File: src/rtl/mult_seq_32bit_pkg.sv
// Shared constants and types for the sequential arithmetic units.
// The product type is 64 bits wide so a future divider can use the same type.
package mult_seq_32bit_pkg;

  localparam int WIDTH = 32;
  localparam int CNT_W = 6;

  typedef enum logic {
    IDLE = 1'b0,
    RUN  = 1'b1
  } state_t;

  typedef logic [2*WIDTH-1:0] prod_t;

endpackage

File: src/rtl/mult_seq_32bit_negate.sv
// Combinational two's-complement negation (~x + 1).
// Used both to take operand magnitudes and to restore the sign of the product.
module negate_64bit #(
  parameter int W = 64
) (
  input  logic [W-1:0] value,
  output logic [W-1:0] result
);

  assign result = ~value + W'(1);

endmodule

File: src/rtl/mult_seq_32bit.sv
// Iterative shift-add multiplier: one partial product per cycle, 32 cycles per operation.
// Signed operands are multiplied as magnitudes, and the sign is applied to the 64-bit result.
module mult_seq_32bit #(
  parameter int WIDTH = mult_seq_32bit_pkg::WIDTH,
  parameter int CNT_W = mult_seq_32bit_pkg::CNT_W
) (
  input  logic             clk,
  input  logic             rst_n,
  input  logic             start,
  input  logic             is_signed,
  input  logic [WIDTH-1:0] a,
  input  logic [WIDTH-1:0] b,
  output logic             busy,
  output logic             done,
  output logic [WIDTH-1:0] hi,
  output logic [WIDTH-1:0] lo
);

  import mult_seq_32bit_pkg::*;

  localparam int PW = 2 * WIDTH;

  state_t             state_reg, state_next;
  logic [WIDTH-1:0]   mcand_reg, mcand_next;
  logic [WIDTH-1:0]   acc_hi_reg, acc_hi_next;
  logic [WIDTH-1:0]   acc_lo_reg, acc_lo_next;
  logic [CNT_W-1:0]   count_reg, count_next;
  logic               neg_reg, neg_next;
  logic               busy_reg, busy_next;
  logic               done_reg, done_next;
  logic [WIDTH-1:0]   hi_reg, hi_next;
  logic [WIDTH-1:0]   lo_reg, lo_next;

  logic [WIDTH-1:0]   a_neg, b_neg, a_mag, b_mag;
  logic [WIDTH:0]     sum;
  logic [PW-1:0]      prod_raw, prod_neg, prod_fixed;

  negate_64bit #(.W(WIDTH)) u_neg_a (.value(a),        .result(a_neg));
  negate_64bit #(.W(WIDTH)) u_neg_b (.value(b),        .result(b_neg));
  negate_64bit #(.W(PW))    u_neg_p (.value(prod_raw), .result(prod_neg));

  // -2^31 negates to itself, which read as unsigned is exactly its magnitude.
  assign a_mag = (is_signed && a[WIDTH-1]) ? a_neg : a;
  assign b_mag = (is_signed && b[WIDTH-1]) ? b_neg : b;

  // acc_lo starts out holding the multiplier. Multiplier bits leave from the
  // bottom while product bits enter at the top, so acc_lo[0] is the current multiplier bit.
  assign sum        = acc_lo_reg[0] ? ({1'b0, acc_hi_reg} + {1'b0, mcand_reg})
                                    : {1'b0, acc_hi_reg};
  assign prod_raw   = {sum, acc_lo_reg[WIDTH-1:1]};
  assign prod_fixed = neg_reg ? prod_neg : prod_raw;

  always_ff @(posedge clk or negedge rst_n) begin
    if (!rst_n) state_reg <= IDLE;
    else        state_reg <= state_next;
  end

  always_comb begin
    state_next  = state_reg;
    mcand_next  = mcand_reg;
    acc_hi_next = acc_hi_reg;
    acc_lo_next = acc_lo_reg;
    count_next  = count_reg;
    neg_next    = neg_reg;
    busy_next   = busy_reg;
    done_next   = 1'b0;
    hi_next     = hi_reg;
    lo_next     = lo_reg;
    case (state_reg)
      IDLE: begin
        if (start) begin
          state_next  = RUN;
          mcand_next  = a_mag;
          acc_lo_next = b_mag;
          acc_hi_next = '0;
          neg_next    = is_signed & (a[WIDTH-1] ^ b[WIDTH-1]);
          count_next  = '0;
          busy_next   = 1'b1;
        end
      end
      RUN: begin
        acc_hi_next = sum[WIDTH:1];
        acc_lo_next = {sum[0], acc_lo_reg[WIDTH-1:1]};
        count_next  = count_reg + CNT_W'(1);
        if (count_reg == CNT_W'(WIDTH - 1)) begin
          {hi_next, lo_next} = prod_fixed;
          done_next  = 1'b1;
          busy_next  = 1'b0;
          state_next = IDLE;
        end
      end
      default: state_next = IDLE;
    endcase
  end

  always_ff @(posedge clk or negedge rst_n) begin
    if (!rst_n) begin
      mcand_reg  <= '0;
      acc_hi_reg <= '0;
      acc_lo_reg <= '0;
      count_reg  <= '0;
      neg_reg    <= 1'b0;
      busy_reg   <= 1'b0;
      done_reg   <= 1'b0;
      hi_reg     <= '0;
      lo_reg     <= '0;
    end else begin
      mcand_reg  <= mcand_next;
      acc_hi_reg <= acc_hi_next;
      acc_lo_reg <= acc_lo_next;
      count_reg  <= count_next;
      neg_reg    <= neg_next;
      busy_reg   <= busy_next;
      done_reg   <= done_next;
      hi_reg     <= hi_next;
      lo_reg     <= lo_next;
    end
  end

  assign busy = busy_reg;
  assign done = done_reg;
  assign hi   = hi_reg;
  assign lo   = lo_reg;

endmodule

File: config.mk
export PLATFORM = ihp-sg13g2
export DESIGN_NAME = mult_seq_32bit
export DESIGN_NICKNAME = d
export VERILOG_FILES = /design/src/rtl/mult_seq_32bit_pkg.sv /design/src/rtl/mult_seq_32bit_negate.sv /design/src/rtl/mult_seq_32bit.sv
export SDC_FILE = /design/constraint.sdc
export NUM_CORES = 1
export LEC_CHECK = 0
export BUFFER_PORTS_ARGS = -buffer_cell sg13g2_buf_2
export CORE_MARGIN = 20
export CORE_UTILIZATION = 55
export CTS_CLUSTER_SIZE = 5
export DETAILED_ROUTE_END_ITERATION = 10
export GPL_ROUTABILITY_DRIVEN = 0
export MAX_ROUTING_LAYER = Metal4
export PLACE_DENSITY = 0.86
export SETUP_SLACK_MARGIN = 0.05
export SYNTH_ARGS = -nofsm -noshare
export SYNTH_HDL_FRONTEND = slang
export SYNTH_SLANG_ARGS = --single-unit
File: constraint.sdc
create_clock -name clk -period 5.95 [get_ports clk]
set_clock_uncertainty 0.15 [all_clocks]
set_input_delay 0 -clock clk [delete_from_list [all_inputs] [get_ports clk]]
set_output_delay 0 -clock clk [all_outputs]
set_load 0.01 [all_outputs]
==> summary.txt, run 1 <==
OUTCOME
----------------------------------------------------------------------------------
Status .............................................................. complete, but fails checks
Failing checks ...................................................... max-fanout violations

GRT
----------------------------------------------------------------------------------
First-pass GRT wire length ..........................................     85100 um
Global routing usage summed across all routing layers ...............        17.1%
Number of antenna violations at the first check in global routing ...            0
Remaining global-route overflow .....................................            0
Vias in the first global route ......................................        12400
Largest net degree at the start of global routing ...................           17

FLOORPLAN
----------------------------------------------------------------------------------
IO Pins .............................................................          134
Chip Height .........................................................       241 um
Tap cell instance count .............................................            0
Core area ...........................................................   0.0394 mm2
DIE WIDTH ...........................................................       241 um
Total Die Area ......................................................   0.0581 mm2
Cell row count ......................................................           52
Effective utilization at floorplan ..................................        56.3%

FINISH
----------------------------------------------------------------------------------
Commonest non-fill, non-tap cell in the layout ...................... sg13g2_nand2_1
Count of filler cells inserted in the layout ........................         1812
Share of final-layout standard cells stronger than drive strength 1 .        10.0%
Fraction of the core area covered by cells at the end of the flow ...        68.1%
Count of antenna diodes in the layout ...............................            0
Layout Cells excl Fill ..............................................         1927
Sequential cell area ................................................  0.00833 mm2
Nets ................................................................         1987
Layout overhead on the synthesized area .............................        20.9%
Area used by multi-input combinational logic ........................   0.0124 mm2
Final Instance Area .................................................   0.0269 mm2
Most used cells in the layout excluding fill and tap cells .......... sg13g2_nand2_1, sg13g2_o21ai_1, sg13g2_dfrbpq_1

LOGIC SYNTHESIS
----------------------------------------------------------------------------------
Share of the synthesized area in the top cell type ..................        37.5%
Synthesized area ....................................................   0.0222 mm2
Synthesized net count ...............................................         1669
Post-Synthesis Cells ................................................         1601
Total of flip-flops plus latches after synthesis ....................          170
Synth top area cells ................................................ sg13g2_dfrbpq_1, sg13g2_o21ai_1, sg13g2_nand2_1
Unique masters post-synth ...........................................           34
Warning count from the yosys run ....................................            1
Share of synthesized area occupied by flip-flops and latches ........        37.5%
Average cell area after synthesis ...................................     13.9 um2
Leading area contributor after synthesis ............................ sg13g2_dfrbpq_1

DRT
----------------------------------------------------------------------------------
Number of vias in the routed layout .................................        13100
Post-route DRC violation count ......................................            0
Detailed-route vias per instance ....................................         6.78
Metal2 Routed Length ................................................     27300 um
Post-DR wirelength/cell .............................................      28.6 um
DRT antenna net count ...............................................            0
DR WL Metal4 ........................................................      6370 um
Metal3 Wirelength ...................................................     21500 um
Iteration-0 DRC Markers .............................................         1140
Total wire length after detailed routing ............................     55200 um
Detailed-routing iteration count for the pre-antenna-repair pass ....            5

STA
----------------------------------------------------------------------------------
Final period util ...................................................        71.9%
Number of max-slew violations in the final report ...................            0
Final-layout worst hold slack .......................................    0.0659 ns
Final hold viol count ...............................................            0
Total of endpoints with negative setup slack in the final report ....            0
Pins over their fanout limit ........................................            1
RSZ-0062 raised after global routing ................................           no
Sum of negative setup slack .........................................         0 ns
Pin slew with the least headroom to its limit .......................     0.519 ns
Fmax ................................................................      234 MHz
Slew margin rel. ....................................................        79.3%
Worst-case setup margin in the final layout .........................      1.67 ns
Min cycle time layout ...............................................      4.28 ns

PLACED DESIGN
----------------------------------------------------------------------------------
Cell total after placement ..........................................         1741
Number of buffers inserted by port buffering ........................          133
Post-Place Cell Area ................................................   0.0232 mm2
Post-placement worst setup slack ....................................      2.28 ns
Detailed Place HPWL .................................................     37400 um

WORST SETUP PATH
----------------------------------------------------------------------------------
Ordered list of cells on the worst path ............................. dlygate4sd3_1 -> buf_2 -> nor4_1 -> nand4_1 -> nor4_2 -> nand3b_1 -> or4_1 -> or4_1 -> nor3_1 -> nand2b_1 -> or2_1 -> or4_1 -> nor2_1 -> nor2_1 -> xnor2_1 -> dlygate4sd3_1 -> a221oi_1
Critical path origin ................................................         b[1]
Nature of the critical path endpoint ................................     register
Crit path kind ......................................................    in -> reg
Max stage delay on crit path ........................................      0.49 ns
Cell with the most instances on the worst path ...................... sg13g2_or4_1
Worst r2r src ....................................................... acc_hi_reg[0]
Arrival time worst endpoint .........................................      4.35 ns
Critical path data required time ....................................      6.02 ns
Maximum fanout along the worst path .................................            5
Crit path max-delay family .......................................... simple AND/OR/NAND/NOR gates
Number of buffer and inverter instances along the worst setup path ..            3
CP startpoint kind ..................................................   input port
Crit-path slowest cell .............................................. sg13g2_nand4_1

CLOCK TREE
----------------------------------------------------------------------------------
Cells resized by post-CTS repair ....................................            0
Worst-skew pair later-pin latency ...................................      0.39 ns
Clock tree from TritonCTS ...........................................         done
Maximum buffer depth of the clock tree ..............................            3
Number of buffers added by the clock tree synthesis step ............           49
Clk pin slew, worst setup/hold paths ................................      0.03 ns
Clock Tree Root ..................................................... sg13g2_buf_8
CTS H-tree lvls .....................................................            5
Hold Buf Count CTS ..................................................          127
Setup Fix Bufs, Post-CTS ............................................            0
Num Clock Sinks .....................................................          170

PWR
----------------------------------------------------------------------------------
Largest vdd supply drop .............................................      5.04 mV
Static Leakage ......................................................      1000 nW
Total Power .........................................................      5.95 mW
Power per cell area .................................................   222 mW/mm2

WORST HOLD PATH
----------------------------------------------------------------------------------
Hold Crit Class .....................................................  in -> async

RUN
----------------------------------------------------------------------------------
Max capacitance violation total .....................................            0

## worst paths after layout
kind / to / slack (ns) / depth (start not counted)
worst min register to register: lo[16] / 0.13 / 2
min in group clk: mcand_reg[27] / 0.10 / 4
worst max register to register: hi[31] / 2.15 / 15
worst min-delay path: hi[1] / 0.07 / 2
max in group asynchronous: hi[24] / 4.47 / 6
worst max-delay path: acc_lo_reg[29] / 1.67 / 17
## Yosys cell counts, drive strengths merged
cell type and instances:
a221oi 22, nand2b 19, mux2 11, a21oi 85
nor3 57, nor4 24, and3 13, o21ai 239
xnor2 119, xor2 78, nand3 56, or3 9
and2 25, inv 46, and4 10, nand2 256
or4 9, nand4 17, nor2b 9, dfrbpq 170
a22oi 8, a21o 27, nand3b 6, nor2 121
or2 22, buf 143
## layout make-up
class | instances | share of cell area (%)
Inverter | 46 | 0.932
Sequential cell | 170 | 31.0
Clock buffer | 49 | 5.60
Clock inverter | 10 | 0.203
Multi-Input combinational cell | 1242 | 46.0
Timing Repair Buffer | 410 | 16.3
## per-layer routing
| layer | share of wire [%] | track usage, % | vias up |
|---|---|---|---|
| Metal5 | 0 | - | - |
| Metal4 | 12 | 2.40 | 0 |
| Metal3 | 39 | 17.0 | 878 |
| Metal2 | 49 | 31.9 | 5994 |
| Metal1 | - | - | 6188 |
## report_power, final
part,total [mW],switching [mW],internal [mW]
registers,2.48,0.316,2.16
clock network,1.21,0.406,0.803
logic,2.26,1.32,0.943
total,5.95,2.04,3.91
## worst reg2reg max path, stage by stage (launching register included)
cell	delay (ns)
sg13g2_dfrbpq_1	0.21
sg13g2_a21o_1	0.15
sg13g2_a221oi_1	0.43
sg13g2_a21oi_1	0.21
sg13g2_a221oi_1	0.47
sg13g2_nand4_1	0.22
sg13g2_nand2_1	0.08
sg13g2_nor4_1	0.07
sg13g2_or4_1	0.27
sg13g2_nor4_2	0.30
sg13g2_and4_1	0.25
sg13g2_nand4_1	0.31
sg13g2_nor4_2	0.26
sg13g2_a21oi_2	0.10
sg13g2_xnor2_1	0.11
sg13g2_o21ai_1	0.09
## cell families (layout without fill, tap and decap cells)
family                    Yosys count  after routing  share of synthesized area [%]
AOI/OAI and AO/OA                 381            381                           16.7
muxes                              11             11                          0.899
xor gates and xnor gates          197            197                           12.9
DFF                               170            170                           37.5
and+or+nand+nor                   653            653                           25.2
buffers and inverters             189            515                           6.87
Note: power is estimated with default switching activity, not from simulation.
==> run 2, diff against run 1 <==
- PLACE_DENSITY: 0.86 -> 0.89
- clock period: 5.95 -> 3.9 ns (I/O delays scaled with it)
==> run 2 against run 1 <==
- the run ends with max-fanout violations, negative setup slack unresolved
- critical endpoint is now acc_lo_reg[26]
- first-iteration DRC count grew 29%
- largest power group unchanged
- total power grew 54%
- via count grew 2.5%
- critical path type unchanged
- final area shrank 0.70%
- flip-flop and latch count is the same
==> summary.txt, run 2 (synthesis gave the netlist of run 1 again) <==
OUTCOME
----------------------------------------------------------------------------------
Status .............................................................. complete, but fails checks
Failing checks ...................................................... max-fanout violations, negative setup slack

DRT
----------------------------------------------------------------------------------
Post-route DRC violation count ......................................            0   unchanged
Iteration-0 DRC Markers .............................................         1472   +29%
Metal2 Routed Length ................................................     26700 um   -2.2%
Post-DR wirelength/cell .............................................      29.3 um   +2.5%
Top sig layer .......................................................       Metal4
Detailed-route vias per instance ....................................         6.98   +3.0%
Number of vias in the routed layout .................................        13400   +2.5%
Total wire length after detailed routing ............................     56300 um   +2.0%
Metal3 Wirelength ...................................................     21400 um   -0.48%
DRT antenna net count ...............................................            0   unchanged
Detailed-routing iteration count for the pre-antenna-repair pass ....            6   +1
DR WL Metal4 ........................................................      8180 um   +28%

PWR
----------------------------------------------------------------------------------
Static Leakage ......................................................      1010 nW   +1.1%
Clock network fraction of total power ...............................        20.1%   -0.2 points
Combinational cell fraction of total power ..........................        38.4%   +0.4 points
Power per cell area .................................................   344 mW/mm2   +55%
Largest vdd supply drop .............................................      7.98 mV   +58%
NetSw ...............................................................      3.20 mW   +57%
Switching fraction of total power ...................................        34.9%   +0.65 points
Cell-internal power .................................................      5.97 mW   +53%
Sequential power share ..............................................        41.5%   -0.2 points

GRT
----------------------------------------------------------------------------------
Largest net degree at the start of global routing ...................           17   unchanged
First-pass GRT wire length ..........................................     84800 um   -0.44%
Vias in the first global route ......................................        12400   +0.11%
Remaining global-route overflow .....................................            0   unchanged
Number of antenna violations at the first check in global routing ...            0   unchanged
Global routing usage summed across all routing layers ...............        17.0%   -0.14 points

CLOCK TREE
----------------------------------------------------------------------------------
Maximum buffer depth of the clock tree ..............................            3   unchanged
Clock tree from TritonCTS ...........................................         done
Num Clock Sinks .....................................................          170   unchanged
Number of buffers added by the clock tree synthesis step ............           49   unchanged
CTS H-tree lvls .....................................................            5   unchanged
Clk pin slew, worst setup/hold paths ................................      0.03 ns   about the same
Clock Tree Root ..................................................... sg13g2_buf_8
Worst-skew pair later-pin latency ...................................      0.38 ns   about the same

STA
----------------------------------------------------------------------------------
Pin slew with the least headroom to its limit .......................     0.447 ns   -0.0720 ns
Number of max-slew violations in the final report ...................            0   unchanged
Worst-case setup margin in the final layout .........................   -0.0605 ns   -1.73 ns
Fmax ................................................................      252 MHz
Final hold viol count ...............................................            0   unchanged
Min cycle time layout ...............................................      3.96 ns
Slew margin rel. ....................................................        82.2%   +2.9 points
RSZ-0062 raised after global routing ................................          yes
Final period util ...................................................         102%
Total of endpoints with negative setup slack in the final report ....            1   +1
Final-layout worst hold slack .......................................    0.0128 ns   -0.0531 ns
Pins over their fanout limit ........................................            1   unchanged

FINISH
----------------------------------------------------------------------------------
Layout Cells excl Fill ..............................................         1918   -0.47%
Fraction of the core area covered by cells at the end of the flow ...        67.6%   -0.47 points
Nets ................................................................         1978   -0.45%
Share of final-layout standard cells stronger than drive strength 1 .        10.4%   +0.41 points
Count of antenna diodes in the layout ...............................            0   unchanged
Commonest non-fill, non-tap cell in the layout ...................... sg13g2_nand2_1
Most used cells in the layout excluding fill and tap cells .......... sg13g2_nand2_1, sg13g2_o21ai_1, sg13g2_dfrbpq_1
Layout overhead on the synthesized area .............................        20.1%

FLOORPLAN
----------------------------------------------------------------------------------
DIE WIDTH ...........................................................       241 um   unchanged
Chip Height .........................................................       241 um   unchanged
Cell row count ......................................................           52   unchanged
Effective utilization at floorplan ..................................        56.3%   unchanged
Total Die Area ......................................................   0.0581 mm2   unchanged
IO Pins .............................................................          134   unchanged
Tap cell instance count .............................................            0   unchanged
Core area ...........................................................   0.0394 mm2   unchanged

WORST SETUP PATH
----------------------------------------------------------------------------------
Crit path max-delay family .......................................... buffers and inverters
Ordered list of cells on the worst path ............................. dlygate4sd3_1 -> buf_2 -> nor4_2 -> nand4_1 -> buf_1 -> nor4_2 -> nand3b_1 -> or4_1 -> or4_1 -> nor3_2 -> nand2b_1 -> or2_1 -> o21ai_1 -> xor2_1 -> dlygate4sd3_1 -> nor2_1 -> dlygate4sd3_1 -> a21oi_1 -> dlygate4sd3_1 -> o21ai_1
Crit-path slowest cell .............................................. sg13g2_dlygate4sd3_1
Crit path kind ......................................................    in -> reg
Arrival time worst endpoint .........................................      4.06 ns   -0.29 ns
Max stage delay on crit path ........................................      0.42 ns   -0.07 ns
Number of buffer and inverter instances along the worst setup path ..            6   +3
Maximum fanout along the worst path .................................            4   -1
Cell with the most instances on the worst path ...................... sg13g2_dlygate4sd3_1
Critical path data required time ....................................      4.00 ns   -2.02 ns
CP startpoint kind ..................................................   input port
Nature of the critical path endpoint ................................     register

PLACED DESIGN
----------------------------------------------------------------------------------
Cell total after placement ..........................................         1739   -0.11%
Detailed Place HPWL .................................................     37400 um   about the same
Number of buffers inserted by port buffering ........................          133   unchanged

WORST HOLD PATH
----------------------------------------------------------------------------------
Hold Crit Class .....................................................    in -> reg

RUN
----------------------------------------------------------------------------------
Max capacitance violation total .....................................            0   unchanged

run 2: cell count changes in the layout (fill, tap and decap cells not counted), sizes merged:
| cell | delta |
|---|---|
| buf | +8 |
| dlygate4sd3 | -17 |
run 2: metrics by stage:
step           worst slack, ns  power [mW]  instance area (um2)  TNS, ns
3_5_place_dp             0.299        6.97                23200        0
6_report               -0.0605        9.18                26700  -0.0605
2_1_floorplan            0.962        6.08                22200        0
5_1_grt                 -0.145        9.61                26700   -0.145
3_3_place_gp             0.448        6.82                23200        0
4_1_cts                  0.182        8.94                26600        0
run 2: layer usage:
metal	vias to the layer above	global-route usage (%)
Metal5	-	-
Metal2	6090	31.2
Metal1	6163	-
Metal4	0	3.32
Metal3	1139	16.5
run 2: final timing paths:
check / from / slack [ns] / cells after the start / end
hold / removal: b[3] / 0.01 / 7 / acc_lo_reg[4]
setup reg to reg: acc_hi_reg[12] / 0.40 / 17 / hi[31]
max in group asynchronous: rst_n / 2.28 / 7 / acc_hi_reg[25]
min in group asynchronous: rst_n / 0.07 / 2 / lo[19]
hold reg to reg: lo[15] / 0.13 / 2 / lo[15]
setup / recovery: b[1] / -0.06 / 20 / acc_lo_reg[26]
run 2: tightest hold or removal path, delay by kind of cell:
kind                      cells  cell delay (ns)
buffers and inverters         1             0.07
AOI/OAI and AO/OA             2             0.12
xor gates and xnor gates      1             0.11
and+or+nand+nor               3             0.19
run 2: final cells by class:
type                       count  area, um2
timing repair buffer         401       4160
sequential                   170       8330
multi-input combinational   1242      12400
inverter                      46        250
fill                        1803      12800
clock buffer                  49       1500
clock inverter                10       54.4
run 2: power groups by stage:
stage                     Sequential, mW  Combinational, mW  Clock (mW)
after floorplan                     3.58               2.50           0
after global placement              3.75               3.06           0
after detailed placement            3.78               3.19           0
after CTS                           3.77               3.34        1.82
after global routing                3.86               3.83        1.92
final                               3.80               3.53        1.84
run 2: what timing repair did:
action / in CTS / in global routing
hold endpoints to repair: 90 / 0
setup buffers: 0 / 10
setup endpoints to repair: 0 / 10
hold buffers: 110 / 0
gates resized for setup: 0 / 2
==> run 3, diff against run 2 <==
- CORE_UTILIZATION: 55 -> 58
- SYNTH_HIERARCHICAL: unset -> 1
- clock period: 3.9 -> 4.8 ns (I/O delays scaled with it)
==> run 3 against run 2 <==
- the flow finishes with violations (max-fanout violations)
- non-clock buffer count down 16
- die area down 2.0%
- clock power down 20%
- critical path depth unchanged
- utilization up 3.7 points
- final area up 2.3%
- via count about the same
- combinational power down 26%
- synthesized cell count up 3.4%
- hold slack better by 0.081 ns
- global-route usage down 0.094 points
- sequential power down 16%
- critical path type is now reg -> reg
- largest power group unchanged
==> summary.txt, run 3 <==
OUTCOME
----------------------------------------------------------------------------------
Status .............................................................. complete, but fails checks
Failing checks ...................................................... max-fanout violations

LOGIC SYNTHESIS
----------------------------------------------------------------------------------
Synthesized net count ...............................................         1724   +3.3%
Leading cell types by count after synthesis ......................... sg13g2_nand2_1, sg13g2_o21ai_1, sg13g2_dfrbpq_1
Post-Synthesis Cells ................................................         1656   +3.4%
Leading area contributor after synthesis ............................ sg13g2_dfrbpq_1
Synthesized area ....................................................   0.0229 mm2   +2.9%
Share of synthesized area occupied by flip-flops and latches ........        36.4%   -1.1 points
Share of the synthesized area in the top cell type ..................        36.4%   -1.1 points
Most frequently used cell type in the post-synthesis netlist ........ sg13g2_nand2_1
Warning count from the yosys run ....................................            6   +5
Average cell area after synthesis ...................................     13.8 um2   -0.47%
Total of flip-flops plus latches after synthesis ....................          170   unchanged
Synth top area cells ................................................ sg13g2_dfrbpq_1, sg13g2_o21ai_1, sg13g2_nand2_1
Unique masters post-synth ...........................................           40   +18%
Most common flop cell mapped by yosys ............................... sg13g2_dfrbpq_1

FINISH
----------------------------------------------------------------------------------
Most used cells in the layout excluding fill and tap cells .......... sg13g2_nand2_1, sg13g2_o21ai_1, sg13g2_dfrbpq_1
Nets ................................................................         2031   +2.7%
Area used by multi-input combinational logic ........................   0.0130 mm2   +5.4%
Count of filler cells inserted in the layout ........................         1686   -6.5%
Share of final-layout standard cells stronger than drive strength 1 .        11.1%   +0.63 points
Sequential cell area ................................................  0.00833 mm2   unchanged
Count of antenna diodes in the layout ...............................            0   unchanged
Layout overhead on the synthesized area .............................        19.3%
Commonest non-fill, non-tap cell in the layout ...................... sg13g2_nand2_1

WORST SETUP PATH
----------------------------------------------------------------------------------
Crit path kind ......................................................   reg -> reg
Critical path data required time ....................................      4.91 ns   +0.91 ns
Nature of the critical path endpoint ................................     register
Maximum fanout along the worst path .................................            8   +4
Arrival time worst endpoint .........................................      3.93 ns   -0.13 ns
CP startpoint kind ..................................................     register

FLOORPLAN
----------------------------------------------------------------------------------
IO Pins .............................................................          134   unchanged
Total Die Area ......................................................   0.0569 mm2   -2.0%
Chip Height .........................................................       239 um   -1.0%
DIE WIDTH ...........................................................       239 um   -1.0%
Tap cell instance count .............................................            0   unchanged
Effective utilization at floorplan ..................................        59.8%   +3.5 points
Core area ...........................................................   0.0382 mm2   -3.1%
Cell row count ......................................................           51   -1.9%

PWR
----------------------------------------------------------------------------------
Power per cell area .................................................   267 mW/mm2   -23%
Largest vdd supply drop .............................................      7.21 mV   -9.6%
Static Leakage ......................................................       896 nW   -11%

CLOCK TREE
----------------------------------------------------------------------------------
Maximum buffer depth of the clock tree ..............................            3   unchanged
Setup Fix Bufs, Post-CTS ............................................            0   unchanged
Hold Buf Count CTS ..................................................          110   unchanged
Clock tree from TritonCTS ...........................................         done
Number of buffers added by the clock tree synthesis step ............           49   unchanged
CTS H-tree lvls .....................................................            5   unchanged
Worst-skew pair later-pin latency ...................................      0.39 ns   about the same
Cells resized by post-CTS repair ....................................            0   unchanged
Num Clock Sinks .....................................................          170   unchanged
Clk pin slew, worst setup/hold paths ................................      0.03 ns   about the same
Clock Tree Root ..................................................... sg13g2_buf_8

STA
----------------------------------------------------------------------------------
Final hold viol count ...............................................            0   unchanged
Worst-case setup margin in the final layout .........................     0.985 ns   +1.05 ns
Total of endpoints with negative setup slack in the final report ....            0   -1
Final period util ...................................................        79.5%
RSZ-0062 raised after global routing ................................           no
Slew margin rel. ....................................................        76.4%   -5.7 points
Pins over their fanout limit ........................................            1   unchanged
Fmax ................................................................      262 MHz
Number of max-slew violations in the final report ...................            0   unchanged
Min cycle time layout ...............................................      3.82 ns
Sum of negative setup slack .........................................         0 ns   +0.0605 ns
Pin slew with the least headroom to its limit .......................     0.591 ns   +0.144 ns

GRT
----------------------------------------------------------------------------------
Largest net degree at the start of global routing ...................           17   unchanged
Number of antenna violations at the first check in global routing ...            0   unchanged
Global routing usage summed across all routing layers ...............        16.9%   -0.094 points
Vias in the first global route ......................................        12600   +1.5%
Remaining global-route overflow .....................................            0   unchanged
First-pass GRT wire length ..........................................     84300 um   -0.55%

PLACED DESIGN
----------------------------------------------------------------------------------
Number of buffers inserted by port buffering ........................          133   unchanged
Detailed Place HPWL .................................................     37900 um   +1.5%
Post-placement worst setup slack ....................................      1.22 ns   +0.920 ns

RUN
----------------------------------------------------------------------------------
Max capacitance violation total .....................................            0   unchanged

DRT
----------------------------------------------------------------------------------
Iteration-0 DRC Markers .............................................         1092   -26%
Number of vias in the routed layout .................................        13400   +0.022%
Post-DR wirelength/cell .............................................      27.0 um   -8.1%
Post-route DRC violation count ......................................            0   unchanged
Detailed-routing iteration count for the pre-antenna-repair pass ....            5   -1
DRT antenna net count ...............................................            0   unchanged
Detailed-route vias per instance ....................................         6.80   -2.7%
Total wire length after detailed routing ............................     53100 um   -5.6%

WORST HOLD PATH
----------------------------------------------------------------------------------
Hold Crit Class .....................................................  in -> async

[run 3: power by group]
group	switching (mW)	total, mW	internal, mW
Clock	0.484	1.48	0.995
Combinational	1.47	2.61	1.14
Sequential	0.446	3.19	2.74
Total	2.39	7.27	4.88
[run 3: path summary, 6_finish.rpt]
kind	slack, ns	startpoint	end	cells past startpoint
worst min-delay path	0.09	rst_n	lo[23]	2
worst max-delay path	0.98	acc_hi_reg[7]	hi[31]	20
worst max register to register	0.98	acc_hi_reg[7]	hi[31]	20
min in group clk	0.11	start	acc_hi_reg[24]	3
worst min register to register	0.13	hi[8]	hi[8]	2
max in group asynchronous	3.32	rst_n	mcand_reg[23]	6
[run 3: layout make-up]
cell class,count,share of cell area (%)
Inverter,57,1.14
Clock buffer,49,5.51
Clock inverter,10,0.200
Timing Repair Buffer,385,14.8
Multi-Input combinational cell,1300,47.8
Sequential cell,170,30.5
[run 3: metrics by stage]
step | power (mW) | std cells | hold slack [ns] | cell area [um2] | util [%]
floorplan | 4.89 | 1656 | -0.0530 | 22900 | -
global placement | 5.51 | 1802 | 0.0799 | 23900 | 62.6
detailed placement | 5.63 | 1802 | 0.0823 | 23900 | 62.6
CTS | 7.19 | 1971 | 0.0785 | 27300 | 71.4
global route | 7.65 | 1971 | 0.0318 | 27300 | 71.4
finish | 7.27 | 1971 | 0.0934 | 27300 | 71.4
[run 3: cell families after synthesis]
logic type | synth area share (%)
AO/OA/AOI/OAI | 16.1
XOR/XNOR | 10.1
buffers and inverters | 6.51
flip-flops | 36.4
multiplexers | 2.07
AND/OR/NAND/NOR | 28.8
[run 3: layer usage]
metal / track usage, % / vias up / wire length [um]
Metal4: 0.950 / 0 / 5380
Metal5: - / - / 0
Metal2: 32.2 / 6145 / 26300
Metal1: - / 6405 / -
Metal3: 17.3 / 845 / 21400
[run 3: critical path, cell delays in order (launching register included)]
cell,delay [ns]
sg13g2_dfrbpq_1,0.25
sg13g2_xor2_1,0.14
sg13g2_nand4_1,0.21
sg13g2_nor4_2,0.30
sg13g2_a221oi_1,0.22
sg13g2_or3_2,0.25
sg13g2_a221oi_1,0.16
sg13g2_nor3_2,0.12
sg13g2_o21ai_1,0.16
sg13g2_nand4_1,0.27
sg13g2_nand2_1,0.09
sg13g2_xor2_1,0.11
sg13g2_nor3_1,0.17
sg13g2_and4_1,0.18
sg13g2_and3_1,0.24
sg13g2_buf_1,0.19
sg13g2_nand4_1,0.16
sg13g2_xor2_1,0.13
sg13g2_nand3_1,0.05
sg13g2_o21ai_1,0.05
sg13g2_a21o_1,0.11
